$ cat src/rtl/game_pkg.sv
// Shared definitions for the button front end and game control:
// direction encodings, command word layout, button bit order and the
// states used to track a single press.
package game_pkg;

  // Direction encodings carried in the low bits of every command.
  localparam logic [1:0] DIR_N = 2'd0;
  localparam logic [1:0] DIR_E = 2'd1;
  localparam logic [1:0] DIR_S = 2'd2;
  localparam logic [1:0] DIR_W = 2'd3;

  // Command word layout: {long, dir[1:0]}.
  localparam int EVT_W    = 3;
  localparam int LONG_BIT = 2;
  localparam int DIR_MSB  = 1;
  localparam int DIR_LSB  = 0;

  // Bit positions of the four buttons inside the synchronised vector.
  localparam int BTN_N = 0;
  localparam int BTN_E = 1;
  localparam int BTN_S = 2;
  localparam int BTN_W = 3;

  // Press tracking: no press, press being timed, press already reported long.
  typedef enum logic [1:0] {
    IDLE,
    HELD,
    HELD_LONG
  } pressState_e;

  // Picks one direction when several buttons are down; north beats east
  // beats south beats west. Only meaningful when at least one bit is set.
  function automatic logic [1:0] prioDir(input logic [3:0] btn);
    logic [1:0] dir;
    if (btn[BTN_N]) begin
      dir = DIR_N;
    end else if (btn[BTN_E]) begin
      dir = DIR_E;
    end else if (btn[BTN_S]) begin
      dir = DIR_S;
    end else begin
      dir = DIR_W;
    end
    return dir;
  endfunction

  // Packs a long flag and a direction into a command word.
  function automatic logic [EVT_W-1:0] makeCmd(input logic isLong, input logic [1:0] dir);
    logic [EVT_W-1:0] cmd;
    cmd                  = '0;
    cmd[LONG_BIT]        = isLong;
    cmd[DIR_MSB:DIR_LSB] = dir;
    return cmd;
  endfunction

endpackage

$ cat src/rtl/event_fifo.sv
// Small circular command queue. Writes come from the press decoder as
// single-cycle pushes; reads are a valid/ready handshake on the head entry.
// When full, a push is still accepted if the head leaves in the same cycle,
// otherwise it is dropped and reported on drop_o for that cycle.
module event_fifo
  import game_pkg::*;
#(
  parameter int WIDTH = EVT_W,
  parameter int DEPTH = 4
) (
  input  logic             clk,
  input  logic             rst_n,
  input  logic             push_i,
  input  logic [WIDTH-1:0] pushData_i,
  output logic             drop_o,
  output logic             rdValid_o,
  output logic [WIDTH-1:0] rdData_o,
  input  logic             rdReady_i
);

  localparam int PTR_W    = $clog2(DEPTH);
  localparam int CNT_BITS = PTR_W + 1;

  logic [WIDTH-1:0]    mem_q [DEPTH];
  logic [PTR_W-1:0]    wrPtr_q;
  logic [PTR_W-1:0]    wrPtr_d;
  logic [PTR_W-1:0]    rdPtr_q;
  logic [PTR_W-1:0]    rdPtr_d;
  logic [CNT_BITS-1:0] count_q;
  logic [CNT_BITS-1:0] count_d;

  logic isFull;
  logic popFire;
  logic pushFire;

  assign rdValid_o = (count_q != '0);
  assign isFull    = (count_q == CNT_BITS'(DEPTH));
  assign popFire   = rdValid_o & rdReady_i;
  assign pushFire  = push_i & (~isFull | popFire);
  assign drop_o    = push_i & isFull & ~popFire;

  // Head is only presented while something is queued; zero otherwise.
  assign rdData_o  = rdValid_o ? mem_q[rdPtr_q] : '0;

  // Pointer and occupancy bookkeeping; pointers wrap naturally at DEPTH.
  always_comb begin
    wrPtr_d = wrPtr_q;
    rdPtr_d = rdPtr_q;
    count_d = count_q;
    if (pushFire) begin
      wrPtr_d = wrPtr_q + PTR_W'(1);
    end
    if (popFire) begin
      rdPtr_d = rdPtr_q + PTR_W'(1);
    end
    case ({pushFire, popFire})
      2'b10:   count_d = count_q + CNT_BITS'(1);
      2'b01:   count_d = count_q - CNT_BITS'(1);
      default: count_d = count_q;
    endcase
  end

  // Control registers with synchronous reset to an empty queue.
  always_ff @(posedge clk) begin
    if (!rst_n) begin
      wrPtr_q <= '0;
      rdPtr_q <= '0;
      count_q <= '0;
    end else begin
      wrPtr_q <= wrPtr_d;
      rdPtr_q <= rdPtr_d;
      count_q <= count_d;
    end
  end

  // Storage needs no reset; entries are only read after being written.
  always_ff @(posedge clk) begin
    if (pushFire) begin
      mem_q[wrPtr_q] <= pushData_i;
    end
  end

endmodule

$ cat src/rtl/button_event_decoder.sv
// Turns debounced press/release toggles plus the raw direction buttons into
// queued game commands {long, dir}. The toggle only says "something changed";
// whether it was a press or a release is decided from the live button state,
// so a missed edge or a reset in the middle of a press can never leave the
// decoder permanently inverted.
module button_event_decoder
  import game_pkg::*;
#(
  parameter int LONG_CYCLES = 50_000_000,
  parameter int CNT_W       = 26,
  parameter int FIFO_DEPTH  = 4
) (
  input  logic             clk,
  input  logic             rst_n,
  input  logic             btn_toggle,
  input  logic             btn_north,
  input  logic             btn_east,
  input  logic             btn_south,
  input  logic             btn_west,
  output logic             cmd_valid,
  output logic [EVT_W-1:0] cmd_code,
  input  logic             cmd_ready,
  output logic             overflow
);

  localparam logic [CNT_W-1:0] LONG_LAST = CNT_W'(LONG_CYCLES - 1);

  logic [3:0]       rawBtn;
  logic [3:0]       btnSync1_q;
  logic [3:0]       btnSync2_q;
  logic             toggle_q;
  logic             toggleEdge;
  logic             pressedNext;

  pressState_e      state_q;
  pressState_e      state_d;
  logic [CNT_W-1:0] holdCnt_q;
  logic [CNT_W-1:0] holdCnt_d;
  logic [1:0]       dir_q;
  logic [1:0]       dir_d;

  logic             evtPush;
  logic [EVT_W-1:0] evtCode;
  logic             fifoDrop;
  logic             overflow_q;

  assign rawBtn[BTN_N] = btn_north;
  assign rawBtn[BTN_E] = btn_east;
  assign rawBtn[BTN_S] = btn_south;
  assign rawBtn[BTN_W] = btn_west;

  // Two-stage synchroniser for the asynchronous direction buttons.
  always_ff @(posedge clk) begin
    if (!rst_n) begin
      btnSync1_q <= '0;
      btnSync2_q <= '0;
    end else begin
      btnSync1_q <= rawBtn;
      btnSync2_q <= btnSync1_q;
    end
  end

  // Remember the last toggle level, including during reset, so the first
  // cycle after reset does not see a phantom edge.
  always_ff @(posedge clk) begin
    toggle_q <= btn_toggle;
  end

  assign toggleEdge  = btn_toggle ^ toggle_q;
  assign pressedNext = |btnSync2_q;

  // Press FSM: classify toggle edges by the button state and time the hold.
  always_comb begin
    state_d   = state_q;
    holdCnt_d = holdCnt_q;
    dir_d     = dir_q;
    evtPush   = 1'b0;
    evtCode   = '0;
    case (state_q)
      IDLE: begin
        if (toggleEdge && pressedNext) begin
          state_d   = HELD;
          dir_d     = prioDir(btnSync2_q);
          holdCnt_d = '0;
        end
      end
      HELD: begin
        if (toggleEdge && !pressedNext) begin
          evtPush   = 1'b1;
          evtCode   = makeCmd(1'b0, dir_q);
          state_d   = IDLE;
          holdCnt_d = '0;
        end else if (holdCnt_q == LONG_LAST) begin
          evtPush   = 1'b1;
          evtCode   = makeCmd(1'b1, dir_q);
          state_d   = HELD_LONG;
        end else begin
          holdCnt_d = holdCnt_q + CNT_W'(1);
        end
      end
      HELD_LONG: begin
        if (toggleEdge && !pressedNext) begin
          state_d   = IDLE;
          holdCnt_d = '0;
        end
      end
      default: begin
        state_d   = IDLE;
        holdCnt_d = '0;
      end
    endcase
  end

  // Press FSM state, hold counter and latched direction.
  always_ff @(posedge clk) begin
    if (!rst_n) begin
      state_q   <= IDLE;
      holdCnt_q <= '0;
      dir_q     <= DIR_N;
    end else begin
      state_q   <= state_d;
      holdCnt_q <= holdCnt_d;
      dir_q     <= dir_d;
    end
  end

  event_fifo #(
    .WIDTH (EVT_W),
    .DEPTH (FIFO_DEPTH)
  ) u_fifo (
    .clk        (clk),
    .rst_n      (rst_n),
    .push_i     (evtPush),
    .pushData_i (evtCode),
    .drop_o     (fifoDrop),
    .rdValid_o  (cmd_valid),
    .rdData_o   (cmd_code),
    .rdReady_i  (cmd_ready)
  );

  // Sticky drop indicator; only a reset clears it.
  always_ff @(posedge clk) begin
    if (!rst_n) begin
      overflow_q <= 1'b0;
    end else if (fifoDrop) begin
      overflow_q <= 1'b1;
    end
  end

  assign overflow = overflow_q;

endmodule
$ cat config.mk
export PLATFORM = ihp-sg13g2
export DESIGN_NAME = button_event_decoder
export DESIGN_NICKNAME = d
export VERILOG_FILES = /design/src/rtl/game_pkg.sv /design/src/rtl/event_fifo.sv /design/src/rtl/button_event_decoder.sv
export SDC_FILE = /design/constraint.sdc
export NUM_CORES = 1
export LEC_CHECK = 0
export BUFFER_PORTS_ARGS = -buffer_cell sg13g2_buf_2
export CAP_MARGIN = 15
export CORE_AREA = 17 17 155 90
export CTS_CLUSTER_SIZE = 8
export DETAILED_ROUTE_END_ITERATION = 7
export DIE_AREA = 0 0 172 107
export PLACE_DENSITY = 0.81
export SLEW_MARGIN = 20
export SYNTH_ARGS = -nofsm -noshare
export SYNTH_HDL_FRONTEND = slang
export SYNTH_SLANG_ARGS = --single-unit
$ cat constraint.sdc
create_clock -name clk -period 2.1 [get_ports clk]
set_input_delay 0.315 -clock clk [delete_from_list [all_inputs] [get_ports clk]]
set_output_delay 0.315 -clock clk [all_outputs]
set_load 0.03 [all_outputs]
; ---- Word-level counts from Yosys, hierarchy flattened
; Memories as Yosys holds them, arrays and structs flattened. A register that Yosys moved wholly into a read port is not among the register bits.
; Cells that the tools add are included.
[totals]
regBits = 47
n_memories = 1
output_inout_bits = 5
wordCells = 69
ramBits = 12
[mem_list]
columns = name, depth, word_bits, read_ports, rd_clocked_by_memory_dff, wr, line_no
row1 = u_fifo.mem_q, 4, 3, 1, 1, 1, event_fifo.sv:24  ; logic [WIDTH-1:0] mem_q [DEPTH];
[op_classes]
bitwise = 8
mux = 25
n_eq_ne = 10
reduce_logical = 10
n_addsub = 5
[ops]
columns = operator, n
row1 = $mux W26, 4
row2 = $pmux W26 S3, 1
row3 = $add A26 B1 Y26 const B, 1
row4 = $eq A26 B26 Y1 const B, 1
row5 = $mux W2, 8
row6 = $mux W3, 4
row7 = $mux W1, 6
row8 = $ne A3 B3 Y1 const B, 2
row9 = $pmux W2 S3, 1
row10 = $pmux W3 S2, 1
row11 = $reduce_and A3 Y1, 2
row12 = $add A2 B1 Y2 const B, 2
row13 = $and A1 B1 Y1, 4
row14 = $eq A2 B1 Y1 const B, 2
row15 = $eq A2 B2 Y1 const B, 2
row16 = $ne A2 B2 Y1 const B, 2
row17 = $reduce_or A4 Y1, 1
row18 = $add A3 B1 Y3 const B, 1
row19 = $eq A3 B3 Y1 const B, 1
row20 = $reduce_bool A3 Y1, 1
row21 = $sub A3 B1 Y3 const B, 1
row22 = $logic_and A1 B1 Y1, 2
row23 = $logic_not A2 Y1, 1
row24 = $not A1 Y1, 2
row25 = other kinds (5), 5

; ---- Logic depth before layout (Yosys ltp)
; Gate-level depths: netlist of run 1.
[depth]
ltp_word = 8
depth_mapped = 8
mapped_depth_nobuf = 6

; ---- Modules after synthesis
; Synthesis of run 1 repeated with hierarchy kept, for this count alone.
[hier_totals]
cells_unflattened = 318
area_unflattened_um2 = 5717.1
[by_module_without_submodules]
columns = module, cells_each, n_inst, area_each_um2
row1 = button_event_decoder, 231, 1, 3839.2
row2 = event_fifo, 87, 1, 1877.9

; ---- Worst setup path before layout of run 1
; No wires, ideal clock.
[synth_path]
path_type = register to register
from = register holdCnt_q[20]
to = register holdCnt_q[12]
path_slack_ns = 0.585
path_buffers = 1
t_arrival_ns = 1.392
required_ns = 1.976
path_stages_with_launch = 8
path_cell_list = dfrbpq_1 > and4_1 > nand4_1 > nor4_2 > buf_8 > nand3b_1 > xor2_1 > nor2_1
[synth_via]
elab_chain_cells = 3
[synth_lines]
columns = item, line_no
row1 = "start, declared", button_event_decoder.sv:37  ; logic [CNT_W-1:0] holdCnt_q;
row2 = "start signal, assigned", button_event_decoder.sv:122  ; holdCnt_q <= holdCnt_d;
row3 = $eq A26 B26 Y1, button_event_decoder.sv:93  ; end else if (holdCnt_q == LONG_LAST) begin
row4 = $ne A3 B3 Y1 (no line), --
row5 = $reduce_and A3 Y1 (no line), --
; No other way between the ends.
; A chain may end at the register's enable or synchronous reset.

; ---- Final worst setup path of run 1
[layout_path]
from = register holdCnt_q[13]
to = register holdCnt_q[25]
[layout_via]
elab_chain_cells = 4
word_cells_on_any_way = 7
cone_classes = add/sub: 1 / eq/ne: 2 / mux: 3 / reduce/logical: 1
[layout_lines]
columns = item, line_no
row1 = $add A26 B1 Y26, button_event_decoder.sv:98  ; holdCnt_d = holdCnt_q + CNT_W'(1);
row2 = $mux W26, button_event_decoder.sv:93
row3 = $mux W26, button_event_decoder.sv:88  ; if (toggleEdge && !pressedNext) begin
row4 = $pmux W26 S3, button_event_decoder.sv:79  ; case (state_q)
; Several ways; a longest one is shown, not always the timed one. The select of a mux whose other input is x is not followed.

==> key figures, run 1 <==
Floorplanning
  • Full die area: 18400 µm²
  • I/O pin cnt: 13
  • Die height: about 110 µm
  • Num tapcells: 0
  • Initial Util: 61.1%
  • Core area: between 9000 and 10000 µm²
  • Num rows: 18
  • Die width: 172 µm

Status
  • Violated checks: max-fanout violations
  • Status: finished with violations

STA
  • Tmin final: 1.85 ns
  • Max-slew violations: 0
  • WHS: 0.0909 ns
  • RSZ-0062 raised after global routing: no
  • Fmax: 540 MHz
  • Max-fanout violation count: 1
  • Clock Skews: 0.00723 ns
  • Slew headroom: 84.1%
  • Endpoints failing setup: 0
  • Total negative setup slack: 0 ns
  • Measured slew at the worst slew-check pin: 0.399 ns
  • Final Hold Fails: 0
  • Tcrit/Tclk final: 88.2%

CTS
  • Worst-Skew Late Latency: 0.33 ns
  • # clock sinks: slightly above 60
  • Root buffer cell: buf_4
  • CTS tree: built
  • TritonCTS buffer count: 17
  • Post-CTS Hold Fix Bufs: 0
  • Post-CTS resize count: 0
  • CTS Buffer Depth: 2
  • H-tree lvl count: 4
  • Reg clk slew, reported paths: 0.03 ns
  • Post-CTS Setup Inserts: 0

Finish
  • P&R area growth vs syn: 16.6%
  • Number of nets in the layout: 422
  • N_diodes: 0
  • Final non-filler cell total: 415
  • Fill cells: slightly above 400
  • Final Instance Area: 6660 µm²
  • Share of cells above drive strength 1: 7.47%

Synthesis
  • Syn_area_per_cell: 17.9 µm²
  • Ranking of synthesized cells by area: dfrbpq_1 52%, xnor2_1 5.8%, nor2_1 5.1%
  • Primary FF master, synth: dfrbpq_1
  • Yosys warns: 1
  • Synth cell types: 28
  • Most frequent cell after synthesis: dfrbpq_1
  • Top post-synthesis cells by count: 61 x dfrbpq_1, 40 x nor2_1, 23 x xnor2_1, 20 x nand2_1, 15 x nor4_1
  • Cell Area, Synth: 5710 µm²
  • Post-Syn Instances: between 300 and 400
  • Synthesized flop and latch total: 61
  • Synth area leader: dfrbpq_1
  • Yosys top cell area share: 52.4%
  • Seq/Total Area, Yosys: 52.4%

Pwr
  • Total Power: 2640 µW
  • VDD IR max: approximately 0.0024 V
  • Power per standard cell area: between 300 and 400 nW/µm²
  • Leakage: between 0.2 and 0.25 µW

GRT
  • Total Routing Usage GR: 7.01%
  • Largest net degree at the start of global routing: 17
  • Antenna violations before repair: 0
  • GR Overflow Total: 0
  • Vias in the first global route: between 2000 and 2500
  • First-pass GRT wire length: 14500 µm

Routing
  • Post-DR wirelength/cell: between 20 and 25 µm
  • Iter 0 DRT Violations: 200
  • Final WL: 8580 µm
  • DRC: 0
  • Routed Antenna Nets: 0
  • Pre-Repair DR Iteration Count: 4
  • Via count: about 2500
  • Avg Vias per Cell: 5.98

Worst setup path
  • CP endpoint kind: flop
  • Path depth of the worst reg2reg path: 7
  • End of the worst register-to-register path: holdCnt_q[25]
  • Worst path buffer plus inverter count: 1
  • Critical path depth in cells: 7
  • CP Class: flop to flop
  • Cell family with most CP delay: simple AND/OR/NAND/NOR gates
  • Crit Path Max Fanout: 8
  • CP required: 2.30 ns
  • Worst setup path startpoint: holdCnt_q[13]
  • Reg2reg start: holdCnt_q[13]
  • CP max-delay cell: nor4_2
  • Arr. time, crit path: about 2.1 ns
  • Crit start category: flop
  • Crit-path cells: and4_1 -> nand4_1 -> nor4_2 -> buf_1 -> nor4_1 -> a21o_1 -> a21oi_1
  • Reg2Reg Setup Slack: 0.25 ns
  • Worst Setup EP: holdCnt_q[25]
  • Largest stage delay on the critical path: 0.41 ns

Placed design
  • Placed insts: approximately 400
  • PortBufs: 12
  • Post-Place Cell Area: 6250 µm²
  • GP Congestion: 0.449
  • DP HPWL: 6440 µm

Flow run
  • Max-Cap Viols: 0

Hold path
  • HP Class: input pin to flop
==> kinds of logic (layout without fill, tap and decap cells) <==
group	count (synthesis)	after routing	synth area share (%)
AND/OR/NAND/NOR	158	158	25.8
flip-flops	61	61	52.4
XOR/XNOR	30	30	7.63
AO/OA/AOI/OAI	28	28	4.64
buffers and inverters	25	61	3.34
multiplexers	16	16	6.13
other	1	61	0.127
==> layout by cell type, fill, tap and decap left out, drive strengths merged, types with 9 or more instances in the layout <==
cell type / instances
nand2: 20
dfrbpq: 61
nor2: 40
and2: 14
buf: 45
nand4: 13
a21oi: 10
mux2: 13
inv: 16
nand3: 12
o21ai: 14
tiehi: 61
xnor2: 23
nor2b: 9
nor3: 13
nor4: 17
==> routing by layer <==
metal | track usage (%) | wire, µm | up-vias
Metal1 | - | - | 1292
Metal2 | 18.6 | 4880 | 1130
Metal3 | 10.5 | 3500 | 58
Metal4 | 0.0769 | 198 | 0
Metal5 | 0 | 0 | -
==> report_power, final <==
group / switching (µW) / internal, µW / total [µW]
Clock: 318 / 577 / 895
Sequential: 13.4 / 1610 / 1620
Combinational: 77.8 / 46.3 / 124
==> worst reg2reg max path, stage delays in order (launching register included) <==
cell and delay, ns:
dfrbpq_1 0.22, and4_1 0.22, nand4_1 0.36, nor4_2 0.41, buf_1 0.21, nor4_1 0.11
a21o_1 0.14, a21oi_1 0.06
==> through the flow <==
stage	setup slack [ns]	utilization, %
global route	0.0716	71.3
finish	0.247	71.3
CTS	0.286	71.3
floorplan	0.585	-
detailed placement	0.288	66.9
global placement	0.432	66.9
==> cell type report <==
| type | count | area, µm² | area share [%] |
|---|---|---|---|
| Clock buffer | 17 | 392 | 5.89 |
| Clock inverter | 3 | 16.3 | 0.245 |
| Inverter | 13 | 70.8 | 1.06 |
| Multi-Input combinational cell | 232 | 2520 | 37.9 |
| Sequential cell | 61 | 2990 | 44.9 |
| Tie cell | 61 | 443 | 6.65 |
| Timing Repair Buffer | 28 | 225 | 3.38 |
==> worst min path at each step <==
stage	from	cells past startpoint	to	slack (ns)
6_report	btn_toggle	1	toggle_q	0.09
3_3_place_gp	btnSync1_q[3]	1	btnSync2_q[3]	0.25
3_5_place_dp	btnSync1_q[3]	1	btnSync2_q[3]	0.25
5_1_grt	btn_toggle	1	toggle_q	0.05
4_1_cts	btn_toggle	1	toggle_q	0.08
2_1_floorplan	btnSync1_q[0]	1	btnSync2_q[0]	0.25
==> sequential cells by signal, indices dropped and copies added (netlist names), named ones only <==
register	flops
toggle_q	1
u_fifo.count_q	3
holdCnt_q	26
btnSync2_q	4
u_fifo.rdPtr_q	2
btnSync1_q	4
u_fifo.wrPtr_q	2
overflow	1
u_fifo.mem_q	12
dir_q	2
state_q	2
(Power assumes the default switching activity.)
==> run 2, diff against run 1 <==
--- a/config.mk
+++ b/config.mk
@@ -7,11 +7,10 @@
 export LEC_CHECK = 0
 export BUFFER_PORTS_ARGS = -buffer_cell sg13g2_buf_2
 export CAP_MARGIN = 15
-export CORE_AREA = 17 17 155 90
-export CTS_CLUSTER_SIZE = 8
+export CORE_AREA = 17 17 164 94
 export DETAILED_ROUTE_END_ITERATION = 7
-export DIE_AREA = 0 0 172 107
-export PLACE_DENSITY = 0.81
+export DIE_AREA = 0 0 181 111
+export PLACE_DENSITY = 0.73
 export SLEW_MARGIN = 20
 export SYNTH_ARGS = -nofsm -noshare
 export SYNTH_HDL_FRONTEND = slang
==> key figures, run 2 (same netlist as run 1, synthesis figures left out) <==
Pwr
  • Switching portion of total power: 15.4%
  • Total Power: about 3300 µW
  • VDD IR max: 0.00270 V
  • Power share of the clock group: 47.2%
  • Internal power: 2790 µW
  • Power per standard cell area: 471 nW/µm²
  • Leakage: between 0.2 and 0.3 µW
  • Comb pwr share: under 10%
  • Sequential Power Share: 49.0%
  • Psw: roughly 510 µW

STA
  • Endpoints failing setup: 0
  • Max-slew violations: 0
  • Max-fanout violation count: 1
  • Clock Skews: 0.00594 ns
  • RSZ-0062 raised after global routing: no
  • Total negative setup slack: 0 ns
  • Fmax: around 600 MHz
  • Tcrit/Tclk final: 79.2%
  • Final Hold Fails: 0
  • Slew headroom: between 80 and 90%
  • Tmin final: about 1.7 ns
  • Measured slew at the worst slew-check pin: 0.334 ns

Floorplanning
  • Num tapcells: 0
  • Core area: 10500 µm²
  • Num rows: 19
  • Die height: between 100 and 150 µm
  • Full die area: 20100 µm²
  • Die width: 181 µm
  • Initial Util: 54.3%
  • I/O pin cnt: 13

Routing
  • Avg Vias per Cell: 5.92
  • Via count: 2463
  • Pre-Repair DR Iteration Count: 4
  • Routed Antenna Nets: 0
  • Final WL: 8760 µm
  • Post-DR wirelength/cell: ~21 µm
  • Iter 0 DRT Violations: 161
  • DRC: 0

GRT
  • Vias in the first global route: 2551
  • Total Routing Usage GR: 6.51%
  • Antenna violations before repair: 0
  • Largest net degree at the start of global routing: 17
  • First-pass GRT wire length: 15100 µm
  • GR Overflow Total: 0

Hold path
  • Hold depth: 1
  • Hold EP: toggle_q
  • Hold path start: btn_toggle
  • HP Class: input pin to flop

Finish
  • Share of cells above drive strength 1: around 7.5%
  • Number of nets in the layout: around 420
  • N_diodes: 0
  • Number of flip-flops in the largest register: 26
  • Commonest non-fill, non-tap cells in the layout: 61 x dfrbpq_1, 61 x tiehi, 40 x nor2_1
  • Biggest register: holdCnt_q
  • P&R area growth vs syn: 23.0%
  • Top flop regs: holdCnt_q (26), u_fifo.mem_q (12)

Worst setup path
  • Path depth of the worst reg2reg path: 7
  • Arr. time, crit path: 1.82 ns
  • End of the worst register-to-register path: holdCnt_q[25]
  • CP max-delay cell: nand4_1
  • Reg2Reg Setup Slack: 0.44 ns
  • CP Class: flop to flop
  • Crit-path cells: nor4_1 -> nand4_1 -> nor4_2 -> buf_1 -> nor4_1 -> a21o_1 -> a21oi_1
  • Worst path buffer plus inverter count: 1
  • Cell family with most CP delay: simple AND/OR/NAND/NOR gates
  • CP required: 2.26 ns
  • Reg2reg start: holdCnt_q[7]
  • CP dominant cell by count: nor4_1
  • CP endpoint kind: flop
  • Crit Path Max Fanout: 7
  • Largest stage delay on the critical path: around 0.31 ns
  • Crit start category: flop

Placed design
  • DP HPWL: roughly 6500 µm
  • GP Congestion: around 0.45
  • PortBufs: 12

Status
  • Status: finished with violations
  • Violated checks: max-fanout violations

CTS
  • Worst-Skew Late Latency: 0.29 ns
  • Post-CTS Hold Fix Bufs: 0
  • CTS Buffer Depth: 2
  • H-tree lvl count: 4
  • TritonCTS buffer count: 17
  • Reg clk slew, reported paths: 0.03 ns
  • Post-CTS Setup Inserts: 0
  • CTS tree: built
  • Post-CTS resize count: 0
  • # clock sinks: 61
  • Root buffer cell: buf_8

Flow run
  • Max-Cap Viols: 0
## run 2: changes by cell type in the layout (fill, tap and decap cells not counted), sizes merged
cell	previous run	this run
buf	45	46
## run 2: metal layers
layer	wire length, µm	GRT usage [%]	vias up	part of all wire, %
Metal3	3550	9.54	71	41
Metal1	-	-	1300	-
Metal5	0	0	-	0
Metal4	333	0.162	0	3.8
Metal2	4870	17.5	1092	56
## run 2: worst register-to-register path, stage by stage, from the launching register on
cell	delay (ns)
dfrbpq_1	0.23
nor4_1	0.19
nand4_1	0.31
nor4_2	0.31
buf_1	0.20
nor4_1	0.11
a21o_1	0.13
a21oi_1	0.06
## run 2: final cells by class
| cell class | instances | area, µm² |
|---|---|---|
| Clock buffer | 17 | 749 |
| Clock inverter | 3 | 16.3 |
| Tie cell | 61 | 443 |
| Inverter | 13 | 70.8 |
| Fill cell | 499 | 3490 |
| Timing Repair Buffer | 29 | 232 |
| Multi-Input combinational cell | 232 | 2520 |
| Sequential cell | 61 | 2990 |
## run 2: stage by stage
step / util (%) / worst slack, ns / cell area [µm²] / hold WS (ns) / std cells
finish: 66.8 / 0.437 / 7020 / 0.140 / 416
floorplan: - / 0.585 / 6140 / 0.249 / 379
global placement: 59.5 / 0.487 / 6260 / 0.252 / 396
detailed placement: 59.5 / 0.441 / 6260 / 0.257 / 396
global route: 66.8 / 0.245 / 7020 / 0.124 / 416
CTS: 66.8 / 0.420 / 7020 / 0.129 / 416
## run 2: worst max path at each step
stage / from / end / slack [ns] / depth (start not counted)
after global routing: holdCnt_q[20] / holdCnt_q[11] / 0.24 / 8
after floorplan: holdCnt_q[20] / holdCnt_q[12] / 0.58 / 7
after CTS: holdCnt_q[12] / holdCnt_q[25] / 0.42 / 8
final: holdCnt_q[7] / holdCnt_q[25] / 0.44 / 7
after global placement: holdCnt_q[20] / holdCnt_q[25] / 0.49 / 8
after detailed placement: holdCnt_q[20] / holdCnt_q[25] / 0.44 / 8
## run 2: power by group through the flow
stage / clock (µW) / combinational, µW / sequential (µW)
finish: 1560 / 125 / 1620
global route: 1630 / 140 / 1620
CTS: 1580 / 123 / 1620
detailed placement: 0 / 121 / 1630
global placement: 0 / 118 / 1630
floorplan: 0 / 93.7 / 1630
==> run 3, diff against run 2 <==
--- a/config.mk
+++ b/config.mk
@@ -10,7 +10,7 @@
 export CORE_AREA = 17 17 164 94
 export DETAILED_ROUTE_END_ITERATION = 7
 export DIE_AREA = 0 0 181 111
-export PLACE_DENSITY = 0.73
+export PLACE_DENSITY = 0.76
 export SLEW_MARGIN = 20
 export SYNTH_ARGS = -nofsm -noshare
 export SYNTH_HDL_FRONTEND = slang
==> constraint.sdc (replaced) <==
create_clock -name clk -period 1.5 [get_ports clk]
set_input_delay 0.225 -clock clk [delete_from_list [all_inputs] [get_ports clk]]
set_output_delay 0.225 -clock clk [all_outputs]
set_load 0.03 [all_outputs]
==> key figures, run 3 (same netlist as run 1, synthesis figures left out) <==
CTS
  • CTS Buffer Depth: 2
  • CTS tree: built
  • Root buffer cell: buf_8
  • Post-CTS Hold Fix Bufs: 0
  • H-tree lvl count: 4
  • Worst-Skew Late Latency: ~0.29 ns
  • # clock sinks: 61
  • TritonCTS buffer count: 17
  • Reg clk slew, reported paths: about 0.030 ns

Finish
  • Final Instance Area: 7450 µm²
  • Share of cells above drive strength 1: a little over an eighth
  • Commonest non-fill, non-tap cell in the layout: tiehi
  • Number of nets in the layout: 460
  • Top flop regs: holdCnt_q (26), u_fifo.mem_q (12)
  • Final non-filler cell total: 453
  • Biggest register: holdCnt_q
  • P&R area growth vs syn: 30.5%
  • Number of flip-flops in the largest register: 26
  • N_diodes: 0
  • Commonest non-fill, non-tap cells in the layout: 61 x tiehi, 60 x dfrbpq_1, 40 x nor2_1

Flow run
  • Max-Cap Viols: 0

STA
  • Tmin final: approximately 1.5 ns
  • Worst setup margin: 0.0172 ns
  • Max-slew violations: 0
  • Max-fanout violation count: 1
  • Clock Skews: 0.0162 ns
  • Measured slew at the worst slew-check pin: about 0.30 ns
  • Slew headroom: 87.9%
  • Tcrit/Tclk final: 98.9%
  • Final Hold Fails: 0
  • Endpoints failing setup: 0
  • RSZ-0062 raised after global routing: yes
  • Fmax: 674 MHz
  • WHS: 0.0413 ns

Worst setup path
  • CP required: 1.67 ns
  • Arr. time, crit path: 1.66 ns
  • Crit Path Max Fanout: 6
  • CP Class: flop to flop
  • CP dominant cell by count: nand4_1
  • Worst path buffer plus inverter count: 1
  • Largest stage delay on the critical path: between 0.2 and 0.25 ns
  • Cell family with most CP delay: simple AND/OR/NAND/NOR gates
  • Crit-path cells: nor4_1 -> nand4_1 -> or3_1 -> nand2_1 -> nand4_1 -> buf_1 -> mux2_1
  • CP endpoint kind: flop
  • CP max-delay cell: dfrbpq_1
  • Crit start category: flop

Floorplanning
  • I/O pin cnt: 13
  • Num tapcells: 0
  • Num rows: 19
  • Full die area: 20100 µm²
  • Die height: 111 µm
  • Initial Util: 54.3%
  • Core area: 10500 µm²
  • Die width: 181 µm

Pwr
  • Power per standard cell area: roughly 620 nW/µm²
  • Leakage: around 0.24 µW
  • Total Power: between 4000 and 5000 µW
  • VDD IR max: 0.00921 V

GRT
  • Total Routing Usage GR: 6.57%
  • Vias in the first global route: 2594
  • GR Overflow Total: 0
  • First-pass GRT wire length: 15500 µm
  • Antenna violations before repair: 0
  • Largest net degree at the start of global routing: 17

Routing
  • WL Metal2: 5490 µm
  • Post-DR wirelength/cell: 21.3 µm
  • DRC: 0
  • Max Used Layer: Metal4
  • Iter 0 DRT Violations: 162
  • Via count: 2598
  • Routed Antenna Nets: 0
  • WL Metal4: between 400 and 500 µm
  • Avg Vias per Cell: about 5.7
  • Pre-Repair DR Iteration Count: 4
  • Final WL: about 9600 µm
  • Metal3 Wirelength: 3740 µm

Placed design
  • Placed insts: 420
  • DP HPWL: 6930 µm
  • Post-Place Cell Area: around 6400 µm²
  • PortBufs: 12
  • Placement Setup Slack: -0.0322 ns
  • GP Congestion: 0.475

Hold path
  • HP Class: input pin to flop

Status
  • Status: finished with violations
  • Violated checks: max-fanout violations
[run 3: report_power, final]
part           internal (µW)  switching (µW)
clock                   1600             581
combinational           74.4             118
sequential              2250            18.5
total                   3920             718
[run 3: cell type report]
cell class,instances,area [µm²]
tie cells,61,443
multi-input cells,232,2620
repair buffers,66,557
flip-flops and latches,61,2990
inverters,13,70.8
fillers,457,3060
clock buffers,17,749
clock inverters,3,16.3
[run 3: layer usage]
| layer | vias up | GRT usage [%] |
|---|---|---|
| Metal3 | 81 | 9.55 |
| Metal4 | 0 | 0.115 |
| Metal1 | 1372 | - |
| Metal2 | 1145 | 17.8 |
| Metal5 | - | 0 |
[run 3: worst paths after layout]
| check | startpoint | to | slack [ns] | depth (start not counted) |
|---|---|---|---|---|
| worst max-delay path | holdCnt_q[16] | u_fifo.mem_q[3][1] | 0.02 | 7 |
| worst min-delay path | btn_toggle | toggle_q | 0.04 | 1 |
| worst max register to register | holdCnt_q[16] | u_fifo.mem_q[3][1] | 0.02 | 7 |
| worst min register to register | btnSync1_q[1] | btnSync2_q[1] | 0.25 | 1 |
[run 3: stage by stage]
stage | utilization (%) | setup TNS, ns
detailed placement | 61.2 | -0.127
CTS | 68.9 | 0
floorplan | - | 0
global route | 70.9 | -0.602
finish | 70.9 | 0
global placement | 61.2 | 0
[run 3: repair_timing]
item                                    CTS  global route
endpoints found under the setup margin   20            41
pin swaps                                 1            11
setup buffers                             2            11
gates resized for setup                   2            22
